--- src/rtl/md_pkg.sv ---
// Shared types and sizing for the neighbour-particle path feeding the force pipeline.
// The filter arbiter and its round-robin selector take their defaults from here.
package md_pkg;

  localparam int NUM_FILTER      = 8;
  localparam int FILTER_ID_WIDTH = $clog2(NUM_FILTER);
  // Read request to arb_valid, in cycles: one for the buffer read, one for the output register.
  localparam int ARB_LATENCY     = 2;

  localparam int CELL_ID_WIDTH = 9;
  localparam int COORD_WIDTH   = 16;

  typedef struct packed {
    logic [CELL_ID_WIDTH-1:0] cell_id;
    logic [COORD_WIDTH-1:0]   z;
    logic [COORD_WIDTH-1:0]   y;
    logic [COORD_WIDTH-1:0]   x;
  } position_data_t;

endpackage

--- src/rtl/rr_arbiter.sv ---
// Round-robin selector: grants the first requester at or after the pointer,
// then moves the pointer one past the winner. The pointer holds when nothing is granted.
module rr_arbiter #(
  parameter int N = 8,
  parameter int W = $clog2(N)
) (
  input  logic         clk,
  input  logic         rst,
  input  logic [N-1:0] req,
  input  logic         en,
  output logic [N-1:0] grant,
  output logic [W-1:0] grant_idx,
  output logic         grant_valid
);

  logic [W-1:0] ptr;

  // Index arithmetic modulo N, so the search wraps from N-1 back to 0 without skipping.
  function automatic logic [W-1:0] wrap_add(input logic [W-1:0] base, input int off);
    int sum;
    sum = int'(base) + off;
    if (sum >= N) sum = sum - N;
    return sum[W-1:0];
  endfunction

  always_comb begin
    grant       = '0;
    grant_idx   = '0;
    grant_valid = 1'b0;
    if (en) begin
      for (int off = 0; off < N; off++) begin
        if (!grant_valid && req[wrap_add(ptr, off)]) begin
          grant_valid = 1'b1;
          grant_idx   = wrap_add(ptr, off);
        end
      end
    end
    if (grant_valid) grant[grant_idx] = 1'b1;
  end

  always_ff @(posedge clk or posedge rst) begin
    if (rst) begin
      ptr <= '0;
    end else if (grant_valid) begin
      ptr <= wrap_add(grant_idx, 1);
    end
  end

endmodule

--- src/rtl/filter_arbiter.sv ---
// Shares one force pipeline among NUM_FILTER filter buffers: round-robin read grant,
// registered select for the buffer q, and a registered output stage (two-cycle latency).
module filter_arbiter
  import md_pkg::position_data_t;
#(
  parameter int NUM_FILTER = md_pkg::NUM_FILTER
) (
  input  logic                                   clk,
  input  logic                                   rst,
  input  logic [NUM_FILTER-1:0]                  filter_empty,
  input  position_data_t [NUM_FILTER-1:0]        filter_rd_data,
  input  logic [NUM_FILTER-1:0]                  filter_back_pressure,
  input  logic                                   force_ready,
  output logic [NUM_FILTER-1:0]                  filter_rd_en,
  output position_data_t                         arb_data,
  output logic                                   arb_valid,
  output logic [$clog2(NUM_FILTER)-1:0]          arb_filter_sel,
  output logic                                   pair_gen_stall
);

  localparam int ID_W = $clog2(NUM_FILTER);

  logic [NUM_FILTER-1:0] grant;
  logic [ID_W-1:0]       grant_idx;
  logic                  grant_valid;
  logic                  grant_en;

  // force_ready means the pipeline can still absorb the two reads already in flight,
  // so a grant needs only force_ready and a non-empty buffer. No grant while in reset.
  assign grant_en = force_ready & ~rst;

  rr_arbiter #(
    .N (NUM_FILTER),
    .W (ID_W)
  ) u_rr_arbiter (
    .clk         (clk),
    .rst         (rst),
    .req         (~filter_empty),
    .en          (grant_en),
    .grant       (grant),
    .grant_idx   (grant_idx),
    .grant_valid (grant_valid)
  );

  assign filter_rd_en = grant;

  // Stage 1: remembers which buffer was read, its q is valid during this cycle.
  logic            s1_valid;
  logic [ID_W-1:0] s1_sel;
  position_data_t  s1_data;

  always_ff @(posedge clk or posedge rst) begin
    if (rst) begin
      s1_valid <= 1'b0;
      s1_sel   <= '0;
    end else begin
      s1_valid <= grant_valid;
      s1_sel   <= grant_idx;
    end
  end

  assign s1_data = filter_rd_data[s1_sel];

  // Output stage: arb_valid is a single-cycle qualifier with no ready; data and
  // select hold their last value while arb_valid is low.
  always_ff @(posedge clk or posedge rst) begin
    if (rst) begin
      arb_valid      <= 1'b0;
      arb_data       <= '0;
      arb_filter_sel <= '0;
    end else begin
      arb_valid <= s1_valid;
      if (s1_valid) begin
        arb_data       <= s1_data;
        arb_filter_sel <= s1_sel;
      end
    end
  end

  always_ff @(posedge clk or posedge rst) begin
    if (rst) begin
      pair_gen_stall <= 1'b0;
    end else begin
      pair_gen_stall <= |filter_back_pressure;
    end
  end

endmodule

--- config.mk ---
export PLATFORM = ihp-sg13g2
export DESIGN_NAME = filter_arbiter
export DESIGN_NICKNAME = d
export VERILOG_FILES = /design/src/rtl/md_pkg.sv /design/src/rtl/rr_arbiter.sv /design/src/rtl/filter_arbiter.sv
export SDC_FILE = /design/constraint.sdc
export NUM_CORES = 1
export LEC_CHECK = 0
export ABC_AREA = 1
export BUFFER_PORTS_ARGS = -buffer_cell sg13g2_buf_2
export CORE_MARGIN = 20
export CORE_UTILIZATION = 41
export DETAILED_ROUTE_END_ITERATION = 10
export GPL_ROUTABILITY_DRIVEN = 1
export PLACE_DENSITY_LB_ADDON = 0.25
export SLEW_MARGIN = 10
export SYNTH_ARGS = -nofsm -noshare
export SYNTH_HDL_FRONTEND = slang
export SYNTH_SLANG_ARGS = --single-unit
--- constraint.sdc ---
create_clock -name clk -period 1.7 [get_ports clk]
set_clock_uncertainty 0.05 [all_clocks]
set_input_delay 0.34 -clock clk [delete_from_list [all_inputs] [get_ports clk]]
set_output_delay 0.34 -clock clk [all_outputs]
set_load 0.01 [all_outputs]
### After elaboration in Yosys (flattened, before gate mapping)

Index checks and enable logic that the tools add are counted.

| word-level totals | value |
|---|---|
| bits in registers | 69 |
| input bits | 475 |
| output and inout port bits | 70 |
| word-level logic and storage cells | 129 |

| cells by class | value |
|---|---|
| $lt $le $gt $ge | 20 |
| bitwise gates (word level) | 3 |
| multiplexer cells | 63 |
| reduce and logical (&&, ||, !) cells | 16 |
| add/subtract/negate cells | 17 |

Operators by type and width:

| operator | count |
|---|---|
| binary-select mux 57 bit (select 3 bit) | 1 |
| 2-to-1 mux 3 bit | 26 |
| 2-to-1 mux 57 bit | 1 |
| < comparator 3 x 4 -> 1 bit (second input constant) | 10 |
| greater-or-equal comparator 4 bit (second input constant) | 8 |
| subtractor 3 x 1 -> 3 bit (second input constant) | 9 |
| 2-to-1 mux 1 bit | 25 |
| binary-select mux 1 bit (select 3 bit) | 8 |
| adder 3 x 3 -> 4 bit (second input constant) | 4 |
| adder 3 x 1 -> 4 bit (second input constant) | 2 |
| adder 3 x 2 -> 4 bit (second input constant) | 2 |
| logical AND 1 bit | 8 |
| 2-to-1 mux 8 bit | 1 |
| NOT 8 bit | 1 |
| OR reduction 8 bit | 1 |
| zero test 1 bit | 7 |
| greater-or-equal comparator 3 x 4 -> 1 bit (second input constant) | 1 |
| demux 1 bit (select 3 bit) | 1 |
| greater-or-equal comparator 3 x 1 -> 1 bit (second input constant) | 1 |
| bitwise AND 1 bit | 1 |
| NOT 1 bit | 1 |

### Depth between registers and ports, before layout

Gate-level depths: netlist of run 1.

| logic depth | value |
|---|---|
| word-level depth | 40 |
| depth in mapped cells | 19 |
| gate-level depth less buffers | 19 |

### By module

Synthesis of run 1 repeated with hierarchy kept, for this count alone.

| unflattened totals | value |
|---|---|
| cells, all modules | 1477 |
| area, all modules | 15505.9 um^2 |

Modules (own cells, without submodules):

| module | times used | area each (um^2) | cells each | seq. area each (um^2) |
|---|---|---|---|---|
| filter_arbiter | 1 | 14016.2 | 1325 | 3233.3 |
| rr_arbiter | 1 | 1489.6 | 152 | 147.0 |

### Worst setup path after synthesis of run 1

OpenSTA, ideal clock, no wires.

| timing | value |
|---|---|
| path type | register -> output |
| from | register u_rr_arbiter.ptr[0] |
| to | output filter_rd_en[1] |
| required time | 1.310 ns |
| arrival | 1.474 ns |
| buffers on the path | 2 |
| slack | -0.164 ns |
| cell stages (with the launch flop) | 15 |
| cell sequence | dfrbpq_1 buf_8 buf_8 nor2_1 xnor2_1 nor2_2 a21oi_2 inv_1 nor3_2 nand3_1 nand2_1 nor2_2 nor3_2 nand2b_1 nor2_1 |

| between the ends | value |
|---|---|
| longest elaborated chain between the ends | 40 |
| elaborated cells on any way between the ends | 100 |
| classes of those cells | add/sub (15); order compare (10); mux (60); reduce/logical (15) |

Ends and longest elaborated chain:

| item | line | source |
|---|---|---|
| from (decl) | rr_arbiter.sv:16 | `logic [W-1:0] ptr;` |
| from (signal assigned) | rr_arbiter.sv:45 | `ptr <= wrap_add(grant_idx, 1);` |
| branches (longest 33 deep; another with adder 3 x 1 -> 4 bit) | - |  |
| 2-to-1 mux 3 bit * | rr_arbiter.sv:32 | `if (!grant_valid && req[wrap_add(ptr, off)]) begin` |
| 2-to-1 mux 3 bit * | rr_arbiter.sv:30 | `if (en) begin` |
| via grant_idx[0] | filter_arbiter.sv:24 | `logic [ID_W-1:0] grant_idx;` |
| < comparator 3 x 4 -> 1 bit (implied by the code) or greater-or-equal comparator 3 x 1 -> 1 bit (tied branches) | rr_arbiter.sv:38 | `if (grant_valid) grant[grant_idx] = 1'b1;` |
| logical AND 1 bit (implied by the code) | rr_arbiter.sv:38 |  |
| 2-to-1 mux 1 bit (implied by the code) | rr_arbiter.sv:38 |  |
| demux 1 bit (select 3 bit) * | rr_arbiter.sv:38 |  |
| 2-to-1 mux 8 bit * | rr_arbiter.sv:38 |  |
| to (decl) | filter_arbiter.sv:14 | `output logic [NUM_FILTER-1:0] filter_rd_en,` |

Mark *: on every way through the listed nets, which the timed path passes. The select of a mux whose other input is x is not followed.

### Final worst setup path of run 1

| timing | value |
|---|---|
| from | register u_rr_arbiter.ptr[0] |
| to | output filter_rd_en[6] |

| between the ends | value |
|---|---|
| longest elaborated chain between the ends | 40 |
| elaborated cells on any way between the ends | 100 |
| classes of those cells | add/sub (15); order compare (10); mux (60); reduce/logical (15) |

Ends and longest elaborated chain:

| item | line |
|---|---|
| branches (longest 39 deep; another with adder 3 x 1 -> 4 bit) | - |
| 2-to-1 mux 8 bit * | rr_arbiter.sv:38 |

Mark *: on every way between the ends. The select of a mux whose other input is x is not followed.

==> metrics.cfg, run 1 <==
[clock_network]
cts_root_buf=buf_8
htreeDepth=4
cts_hold_buf=0
numCtsBuffers=17
clk_latency_ps=290
cts_buffer_depth=2
cts_tree=built
clock-sinks=69
path_clk_slew_ps=30

[worst_hold_path]
min_path_type=input pin to register

[yosys]
yosysMostFrequentCell=o21ai_1
synth.mux.area_fraction_pct=0
synth_top_area_share_pct=25.9
synth-simple-area-share_pct=28.3
syn_area_um2=13000
netlist_top_cells_count=o21ai_1 (351), nand2_1 (241), inv_1 (139)
synthFlopType=dfrbpq_1
syn_avg_cell_area_um2=10.3
synth-compound-area-share_pct=33.4
synth_comb_area_leader=compound AO/OA/AOI/OAI gates
yosys.area_share.xor_xnor_pct=0.445
syn_inst=1268
synth_top_area_cell=dfrbpq_1
seq_area_frac_synth_pct=25.9
synth_nets=1743
ys_types=23
synth_area_leaders=dfrbpq_1 (26%), o21ai_1 (24%), nand2_1 (13%)
yosysWarnings=1
synth-seq-cells=69

[placed_design]
placed_cells=1961
place_hpwl_mm=46.9
gp_congestion=0.651
port-buffer-count=544

[timing]
worst_slew_pin_slew_ps=247
maxSlewHeadroom_pct=90.1
period_share_pct=142
layout_setup_ws_ps=-708
hold_viol=0
setup_viol=13
rsz0062_at_grt=true
max_freq_mhz=415
drv_slew=0
drv_fanout=1
period_needed_ps=2410

[final_layout]
postLayoutCoreUtil_pct=65.7
drive_above_1_share_pct=32.6
area_delta_synth_final_pct=56.0
antennaDiodeCount=0
fin_nets=2477
layout.cells.non_filler=2011

[critical_path]
worstPathRequired_ps=1310
critPathSlowestCell=dfrbpq_2
max_stage_delay_ps=230
critical_path_class=register to output port
crit_fanout=6
cp_num_buf_inv=2
cp_data_arrival_time_ps=2020
worst_setup_path_start_kind=register
end_kind=output port
crit_chain=buf_2 > o21ai_1 > nand2_1 > nand2_1 > nand2_1 > nand2_2 > nand3_1 > nor3_2 > nand3_1 > a21oi_1 > nor2_2 > nand2_2 > nand2_2 > nor3_2 > buf_2
crit_family=simple AND/OR/NAND/NOR gates

[floorplanning]
die_height_um=218
die_x_um=218
rows=46
core-area_um2=31000
ios=545
taps=0
start_util_pct=42.1
fp.dieArea_um2=47700

[drt]
drt_iter0_drc=762
post_drt_wl_per_cell_um=26.8
wl_mm=54.0
via_count=11235
antenna_left=0
viasPerCell=5.59
firstDrtPassIters=5
remaining_drc_errors=0

[pwr]
peakVddDrop_v=0.0138
powerDensity_nw_per_um2=625
power_leakage_uw=0.773
p_total_uw=12700

[grt]
grt_antenna_before_repair=0
grt_pass1_wl_mm=78.0
first_global_vias=11107
grt_max_degree=17
track_usage_pct=14.5
overflow=0

[run_status]
failed_checks=fanout limit, setup timing
status=finished, violations left

[job]
cap_violations=0

==> path summary, 6_finish.rpt <==
| check | startpoint | slack [ps] | to | cells past startpoint |
|---|---|---|---|---|
| worst max-delay path | u_rr_arbiter.ptr[0] | -710 | filter_rd_en[6] | 15 |
| worst max register to register | u_rr_arbiter.ptr[0] | -440 | u_rr_arbiter.ptr[2] | 20 |
| worst min-delay path | filter_back_pressure[1] | 180 | pair_gen_stall | 3 |
| worst min register to register | s1_valid | 220 | arb_valid | 0 |
| max in group asynchronous | rst | 890 | arb_data[39] | 4 |
| min in group asynchronous | rst | 310 | arb_data[16] | 2 |
==> registers in the layout, indices dropped and copies added, names as in the netlist <==
name              cells
s1_sel                3
u_rr_arbiter.ptr      3
pair_gen_stall        1
arb_filter_sel        3
arb_valid             1
arb_data             57
s1_valid              1
==> area by class of cell <==
class | count | area, µm²
fill | 1864 | 10600
multi-input combinational | 959 | 8240
timing repair buffer | 814 | 7120
sequential | 69 | 3380
inverter | 141 | 778
clock buffer | 17 | 749
clock inverter | 11 | 59.9
==> what timing repair did <==
action / 4_1_cts / 5_1_grt
pin swaps: 11 / 18
endpoints found under the setup margin: 13 / 15
setup buffers: 29 / 4
hold endpoints to repair: 0 / 0
gates cloned: 0 / 0
gates resized for setup: 21 / 19
==> per-layer routing <==
metal,GRT usage [%],wire [µm],vias up
Metal1,-,-,5699
Metal2,34.8,26100,5065
Metal3,23.8,24700,467
Metal4,0.627,3140,4
Metal5,0,16,-
==> placed cells by master, fill, tap and decap left out, types with 8 or more instances in the layout <==
master | Yosys | routed
buf_1 | 95 | 231
buf_2 | 0 | 572
o21ai_1 | 351 | 351
nand2_1 | 241 | 222
dfrbpq_1 | 69 | 67
nand3_1 | 74 | 74
nor2_1 | 135 | 127
inv_1 | 139 | 146
buf_8 | 4 | 8
nand2_2 | 6 | 25
nor2_2 | 3 | 11
a21oi_1 | 121 | 120
buf_16 | 0 | 17
==> stage by stage <==
step           setup slack [ps]  hold WS, ps  area [µm²]  setup TNS (ps)
2_1_floorplan              -158          141       13100            -935
3_3_place_gp               -339          209       19200           -2960
3_5_place_dp               -427          216       19200           -3760
4_1_cts                    -625          164       20300           -5960
5_1_grt                    -917          174       20300           -9410
6_report                   -708          177       20300           -6660
==> kinds of logic (layout without fill, tap and decap cells) <==
family | after synthesis | after routing
AOI/OAI and AO/OA | 477 | 477
buffers and inverters | 240 | 983
xor gates and xnor gates | 4 | 4
and+or+nand+nor | 478 | 478
DFF | 69 | 69
==> power breakdown <==
group	switching, µW	internal, µW	total, µW
clock network	598	1430	2020
registers	299	3190	3490
logic	4280	2900	7190
==> worst reg2reg max path, stage delays in order, from the launching register on <==
cell	delay (ps)
dfrbpq_2	230
buf_2	110
o21ai_1	140
nand2_1	90
nand2_1	70
nand2_1	70
nand2_2	40
nand3_1	120
nor3_2	150
nand3_1	140
nand2_1	80
nor2_2	50
nor3_2	120
buf_1	120
nand2_2	60
buf_2	80
buf_1	70
buf_1	70
buf_2	80
nand2_1	30
nand3_1	60
Note: power is estimated with default switching activity, not from simulation.
==> run 2: changes to the inputs <==
--- a/config.mk
+++ b/config.mk
@@ -11,7 +11,7 @@
 export CORE_UTILIZATION = 41
 export DETAILED_ROUTE_END_ITERATION = 10
 export GPL_ROUTABILITY_DRIVEN = 1
-export PLACE_DENSITY_LB_ADDON = 0.25
+export PLACE_DENSITY = 0.91
 export SLEW_MARGIN = 10
 export SYNTH_ARGS = -nofsm -noshare
 export SYNTH_HDL_FRONTEND = slang
==> run 2 against run 1 <==
- the run still ends with fanout limit, setup timing unresolved
- global-route usage increased by 0.57 points
- maximum frequency is 6.1% lower
- highest routed layer unchanged
- sequential power hardly changed
- critical path depth increased by 1
- final area stayed put
- first-iteration DRC count up 29%
- routed wire length grew 5.9%
- non-clock buffer count is 5 higher
==> metrics.cfg, run 2 (synthesis results as in run 1) <==
[run_status]
status=finished, violations left
failed_checks=fanout limit, setup timing

[drt]
viasPerCell=5.86
firstDrtPassIters=5
antenna_left=0
drt_iter0_drc=986
remaining_drc_errors=0
via_count=11816
post_drt_wl_per_cell_um=28.3
wl_mm=57.1

[timing]
tns_ps=-8960
whs_ps=177
period_share_pct=151
drv_slew=0
rsz0062_at_grt=true
max_freq_mhz=390
period_needed_ps=2570
maxSlewHeadroom_pct=89.0
drv_fanout=1
hold_viol=0
setup_viol=15
layout_setup_ws_ps=-865
worst_slew_pin_slew_ps=276

[final_layout]
fillers=1663
layout.cells.non_filler=2016
final_cell_mix=buf_2 (566), o21ai_1 (351), buf_1 (243), nand2_1 (221), inv_1 (146)
largest-register=arb_data
final_area_um2=20300
multi_input_area_um2=8250
drive_above_1_share_pct=32.2
final_common_cell=buf_2
fin_nets=2482
largest_reg_flops=57
antennaDiodeCount=0
area_delta_synth_final_pct=56.0
seqCellArea_um2=3380

[pwr]
power.share.combinational_pct=57.3
seqPwrFrac_pct=27.0
internal_power_uw=7500
swShare_pct=41.7
powerDensity_nw_per_um2=633
peakVddDrop_v=0.0108
net-switching-power_uw=5380
power_leakage_uw=0.813
p_clk_share_pct=15.7

[floorplanning]
rows=46
die_x_um=218
start_util_pct=42.1
fp.dieArea_um2=47700
taps=0
ios=545
core-area_um2=31000
die_height_um=218

[placed_design]
placed_cells=1951
port-buffer-count=544
dpl_cell_area_um2=19100
gp_congestion=0.654
post-place-ws_ps=-562
place_hpwl_mm=49.4

[job]
cap_violations=0

[clock_network]
path_clk_slew_ps=30
cts_root_buf=buf_8
cts_tree=built
numCtsBuffers=17
clock-sinks=69
htreeDepth=4
cts_buffer_depth=2
clk_latency_ps=290

[critical_path]
cp_data_arrival_time_ps=2180
critPathSlowestCell=dfrbpq_2
worst_setup_path_start_kind=register
crit_fanout=6
cpMostUsedCell=nand2_2
critical_path_class=register to output port
worstPathRequired_ps=1310
max_stage_delay_ps=250
end_kind=output port
crit_chain=xnor2_1 > nand2_1 > nand2_2 > nand2_2 > nand2_2 > nand3_1 > nor3_2 > buf_1 > nand3_1 > nand2_1 > nor2_2 > nor3_2 > buf_2 > nand2b_1 > nor2_1 > buf_2

[worst_hold_path]
min_path_type=input pin to register

[grt]
grt_antenna_before_repair=0
first_global_vias=10798
grt_max_degree=17
overflow=0
track_usage_pct=15.1
grt_pass1_wl_mm=80.6

run 2: changes by cell type in the layout (fill, tap and decap cells not counted), moves of 2 or more:
| cell | delta |
|---|---|
| buf_2 | -6 |
| nor2_1 | +2 |
| buf_1 | +12 |
| nor2_2 | -2 |
run 2: timing repair:
action | CTS | global route
endpoints found under the setup margin | 15 | 15
pin swaps | 8 | 21
setup buffers | 22 | 18
hold buffers | 0 | 0
endpoints found under the hold margin | 0 | 0
resized for setup | 12 | 31
run 2: path summary, 6_finish.rpt:
kind,depth (start not counted),slack [ps],startpoint,to
worst max-delay path,16,-870,u_rr_arbiter.ptr[0],filter_rd_en[5]
worst min-delay path,3,180,filter_back_pressure[1],pair_gen_stall
worst max register to register,24,-730,u_rr_arbiter.ptr[0],s1_sel[0]
worst min register to register,2,250,arb_filter_sel[2],arb_filter_sel[2]
max in group asynchronous,4,930,rst,arb_data[17]
min in group asynchronous,2,290,rst,arb_data[50]
run 2: power by group through the flow:
stage,sequential [µW],clock [µW],combinational (µW)
after floorplan,3530,0,3760
after global placement,3460,0,6490
after detailed placement,3480,0,6720
after CTS,3470,2050,6910
after global routing,3530,2110,8040
final,3480,2020,7380
run 2: final cells by class:
type | count | share of cell area, %
timing repair buffer | 819 | 35.0
clock inverter | 11 | 0.294
clock buffer | 17 | 3.69
sequential | 69 | 16.6
multi-input combinational | 959 | 40.6
inverter | 141 | 3.85
run 2: worst max-delay path, delay by kind of cell (launching register included):
| family | cells | cell delay [ps] |
|---|---|---|
| buffers and inverters | 3 | 340 |
| flip-flops | 1 | 250 |
| XOR/XNOR | 1 | 240 |
| AND/OR/NAND/NOR | 12 | 1040 |
run 2: stage by stage:
step / total power [µW] / utilization, %
after global placement: 9950 / 61.7
after floorplan: 7290 / -
final: 12900 / 65.7
after detailed placement: 10200 / 61.7
after global routing: 13700 / 65.7
after CTS: 12400 / 64.9
run 2: per-layer routing:
layer	GRT usage, %	vias up	wire length (µm)	part of all wire, %
Metal1	-	5716	-	-
Metal2	38.5	5385	28100	49
Metal3	22.8	707	24200	42
Metal4	0.830	8	4880	8.5
Metal5	0	-	47	0.082
==> run 3: changes to the inputs <==
--- a/config.mk
+++ b/config.mk
@@ -5,13 +5,11 @@
 export SDC_FILE = /design/constraint.sdc
 export NUM_CORES = 1
 export LEC_CHECK = 0
-export ABC_AREA = 1
 export BUFFER_PORTS_ARGS = -buffer_cell sg13g2_buf_2
-export CORE_MARGIN = 20
 export CORE_UTILIZATION = 41
 export DETAILED_ROUTE_END_ITERATION = 10
 export GPL_ROUTABILITY_DRIVEN = 1
-export PLACE_DENSITY = 0.91
+export PLACE_DENSITY = 0.92
 export SLEW_MARGIN = 10
 export SYNTH_ARGS = -nofsm -noshare
 export SYNTH_HDL_FRONTEND = slang
==> run 3 against run 2 <==
- the flow still finishes with violations (fanout limit, setup timing)
- register-to-register slack gained 410 ps
- synthesized cell count shrank 49%
- combinational power shrank 2%
- final cell count shrank 32%
- hold slack gained 25 ps
- clock power grew 2%
- count of clock-buffer cells in the layout is the same
- maximum frequency grew 5.8%
- routed wire length grew 5.3%
- flip-flop and latch count is the same
- total power shrank 2.2%
- die area shrank 7.9%
- critical path type unchanged
- critical endpoint is now filter_rd_en[2]
==> metrics.cfg, run 3 <==
[yosys]
syn_avg_cell_area_um2=19.2
yosysWarnings=1
syn_area_um2=12500
yosysMostFrequentCell=a21oi_1
synth_nets=1125
synth_top_area_share_pct=36.9
ys_types=39
synth-seq-cells=69
seq_area_frac_synth_pct=27.1
syn_inst=650
synthFlopType=dfrbpq_1
netlist_top_cells_count=a21oi_1 (128), mux4_1 (121), nor2_1 (73)
synth_top_area_cell=mux4_1
synth_area_leaders=mux4_1 (37%), dfrbpq_1 (27%), a21oi_1 (9.3%)

[timing]
setup_viol=13
worst_slew_pin_slew_ps=294
drv_slew=0
maxSlewHeadroom_pct=88.3
layout_setup_ws_ps=-725
max_freq_mhz=412
period_needed_ps=2420
whs_ps=202
period_share_pct=143
drv_fanout=1
hold_viol=0
rsz0062_at_grt=true

[floorplanning]
ios=545
die_height_um=210
fp.dieArea_um2=43900
core-area_um2=29600
rows=45
taps=0
start_util_pct=42.2
die_x_um=210

[clock_network]
cts_root_buf=buf_8
clk_latency_ps=290
cts_hold_buf=0
cts_buffer_depth=2
path_clk_slew_ps=30
cts_tree=built
clock-sinks=69
numCtsBuffers=17
htreeDepth=4

[drt]
wl_mm=60.2
antenna_left=0
via_count=9504
post_drt_wl_per_cell_um=44.2
remaining_drc_errors=0
drt_iter0_drc=1099
firstDrtPassIters=5
viasPerCell=6.98

[grt]
grt_pass1_wl_mm=82.3
track_usage_pct=17.3
grt_max_degree=17
grt_antenna_before_repair=0
overflow=0
first_global_vias=8937

[pwr]
p_total_uw=12600
powerDensity_nw_per_um2=645
peakVddDrop_v=0.0109
power_leakage_uw=0.826

[final_layout]
largest_reg_flops=57
final_common_cell=buf_2
drive_above_1_share_pct=48.6
seqCellArea_um2=3380
multi_input_area_um2=8270
largest-register=arb_data
layout.cells.non_filler=1362
final_cell_mix=buf_2 (584), buf_1 (145), a21oi_1 (126), mux4_1 (121)
antennaDiodeCount=0
fillers=1326
postLayoutCoreUtil_pct=65.9
area_delta_synth_final_pct=56.2
fin_nets=1828
final_area_um2=19500

[placed_design]
place_hpwl_mm=49.8
gp_congestion=0.755
port-buffer-count=544
dpl_cell_area_um2=18500
placed_cells=1321

[critical_path]
cp_data_arrival_time_ps=2030
end_kind=output port
worst_setup_path_start_kind=register
worstPathRequired_ps=1310
crit_fanout=7
critical_path_class=register to output port

[run_status]
failed_checks=fanout limit, setup timing
status=finished, violations left

[worst_hold_path]
min_path_type=input pin to register

[job]
cap_violations=0

-- run 3: cell count changes in the layout (fill, tap and decap cells not counted), sizes merged, moves of 5 or more --
| cell | before | now |
|---|---|---|
| a21oi | 123 | 130 |
| nor2 | 138 | 74 |
| o21ai | 351 | 15 |
| nor2b | 3 | 65 |
| nand2 | 247 | 10 |
| nand3 | 74 | 10 |
| inv | 152 | 21 |
| a221oi | 0 | 5 |
| mux2 | 0 | 17 |
| a22oi | 0 | 6 |
| buf | 836 | 774 |
| mux4 | 0 | 121 |
| and2 | 0 | 12 |
-- run 3: area by class of cell --
cell class,count,share of cell area [%]
Sequential cell,69,17.3
Clock inverter,11,0.307
Clock buffer,17,3.84
Multi-Input combinational cell,498,42.4
Inverter,10,0.344
Timing Repair Buffer,757,35.8
-- run 3: through the flow --
stage / setup TNS (ps) / worst slack [ps]
floorplan: -1400 / -205
global placement: -3390 / -379
detailed placement: -4280 / -442
CTS: -5370 / -647
global route: -7870 / -834
finish: -6610 / -725
-- run 3: worst max-delay path, cell delays in order (launching register included) --
cell and delay (ps):
dfrbpq_2 260, mux2_1 210, a21o_1 130, a221oi_1 150, buf_2 150, nor2b_1 130
a22oi_1 100, a22oi_1 130, a22oi_1 120, buf_8 120, nor2_2 50, and2_1 90
buf_2 80
-- run 3: cell families (layout without fill, tap and decap cells) --
logic type | after synthesis | after routing | synth area share, %
and+or+nand+nor | 199 | 199 | 14.1
AOI/OAI and AO/OA | 160 | 160 | 12.1
muxes | 138 | 138 | 39.4
buffers and inverters | 83 | 795 | 7.17
DFF | 69 | 69 | 27.1
xor gates and xnor gates | 1 | 1 | 0.116
-- run 3: metal layers --
metal	track usage, %	routed length (µm)
Metal5	0.102	228
Metal4	4.68	7560
Metal3	23.9	23800
Metal2	43.2	28600
-- run 3: power by group --
group | internal (µW) | total (µW) | switching [µW]
logic | 3890 | 7220 | 3330
clock network | 1420 | 2060 | 635
registers | 2980 | 3310 | 327
total | 8300 | 12600 | 4290
-- run 3: final timing paths --
kind                                         startpoint                   to  slack, ps  depth (start not counted)
worst max-delay path                u_rr_arbiter.ptr[2]      filter_rd_en[2]       -720                         12
worst min-delay path            filter_back_pressure[5]       pair_gen_stall        200                          3
worst max register to register      u_rr_arbiter.ptr[2]  u_rr_arbiter.ptr[2]       -320                         14
worst min register to register             arb_data[20]         arb_data[20]        240                          2
max in group asynchronous                           rst         arb_data[15]        690                          5
min in group asynchronous                           rst         arb_data[33]        230                          2
-- run 3: timing repair --
| item | CTS | global route |
|---|---|---|
| setup buffers | 10 | 4 |
| setup endpoints to repair | 14 | 14 |
| resized for setup | 15 | 15 |
| endpoints found under the hold margin | 0 | 0 |
| pin swaps | 9 | 14 |
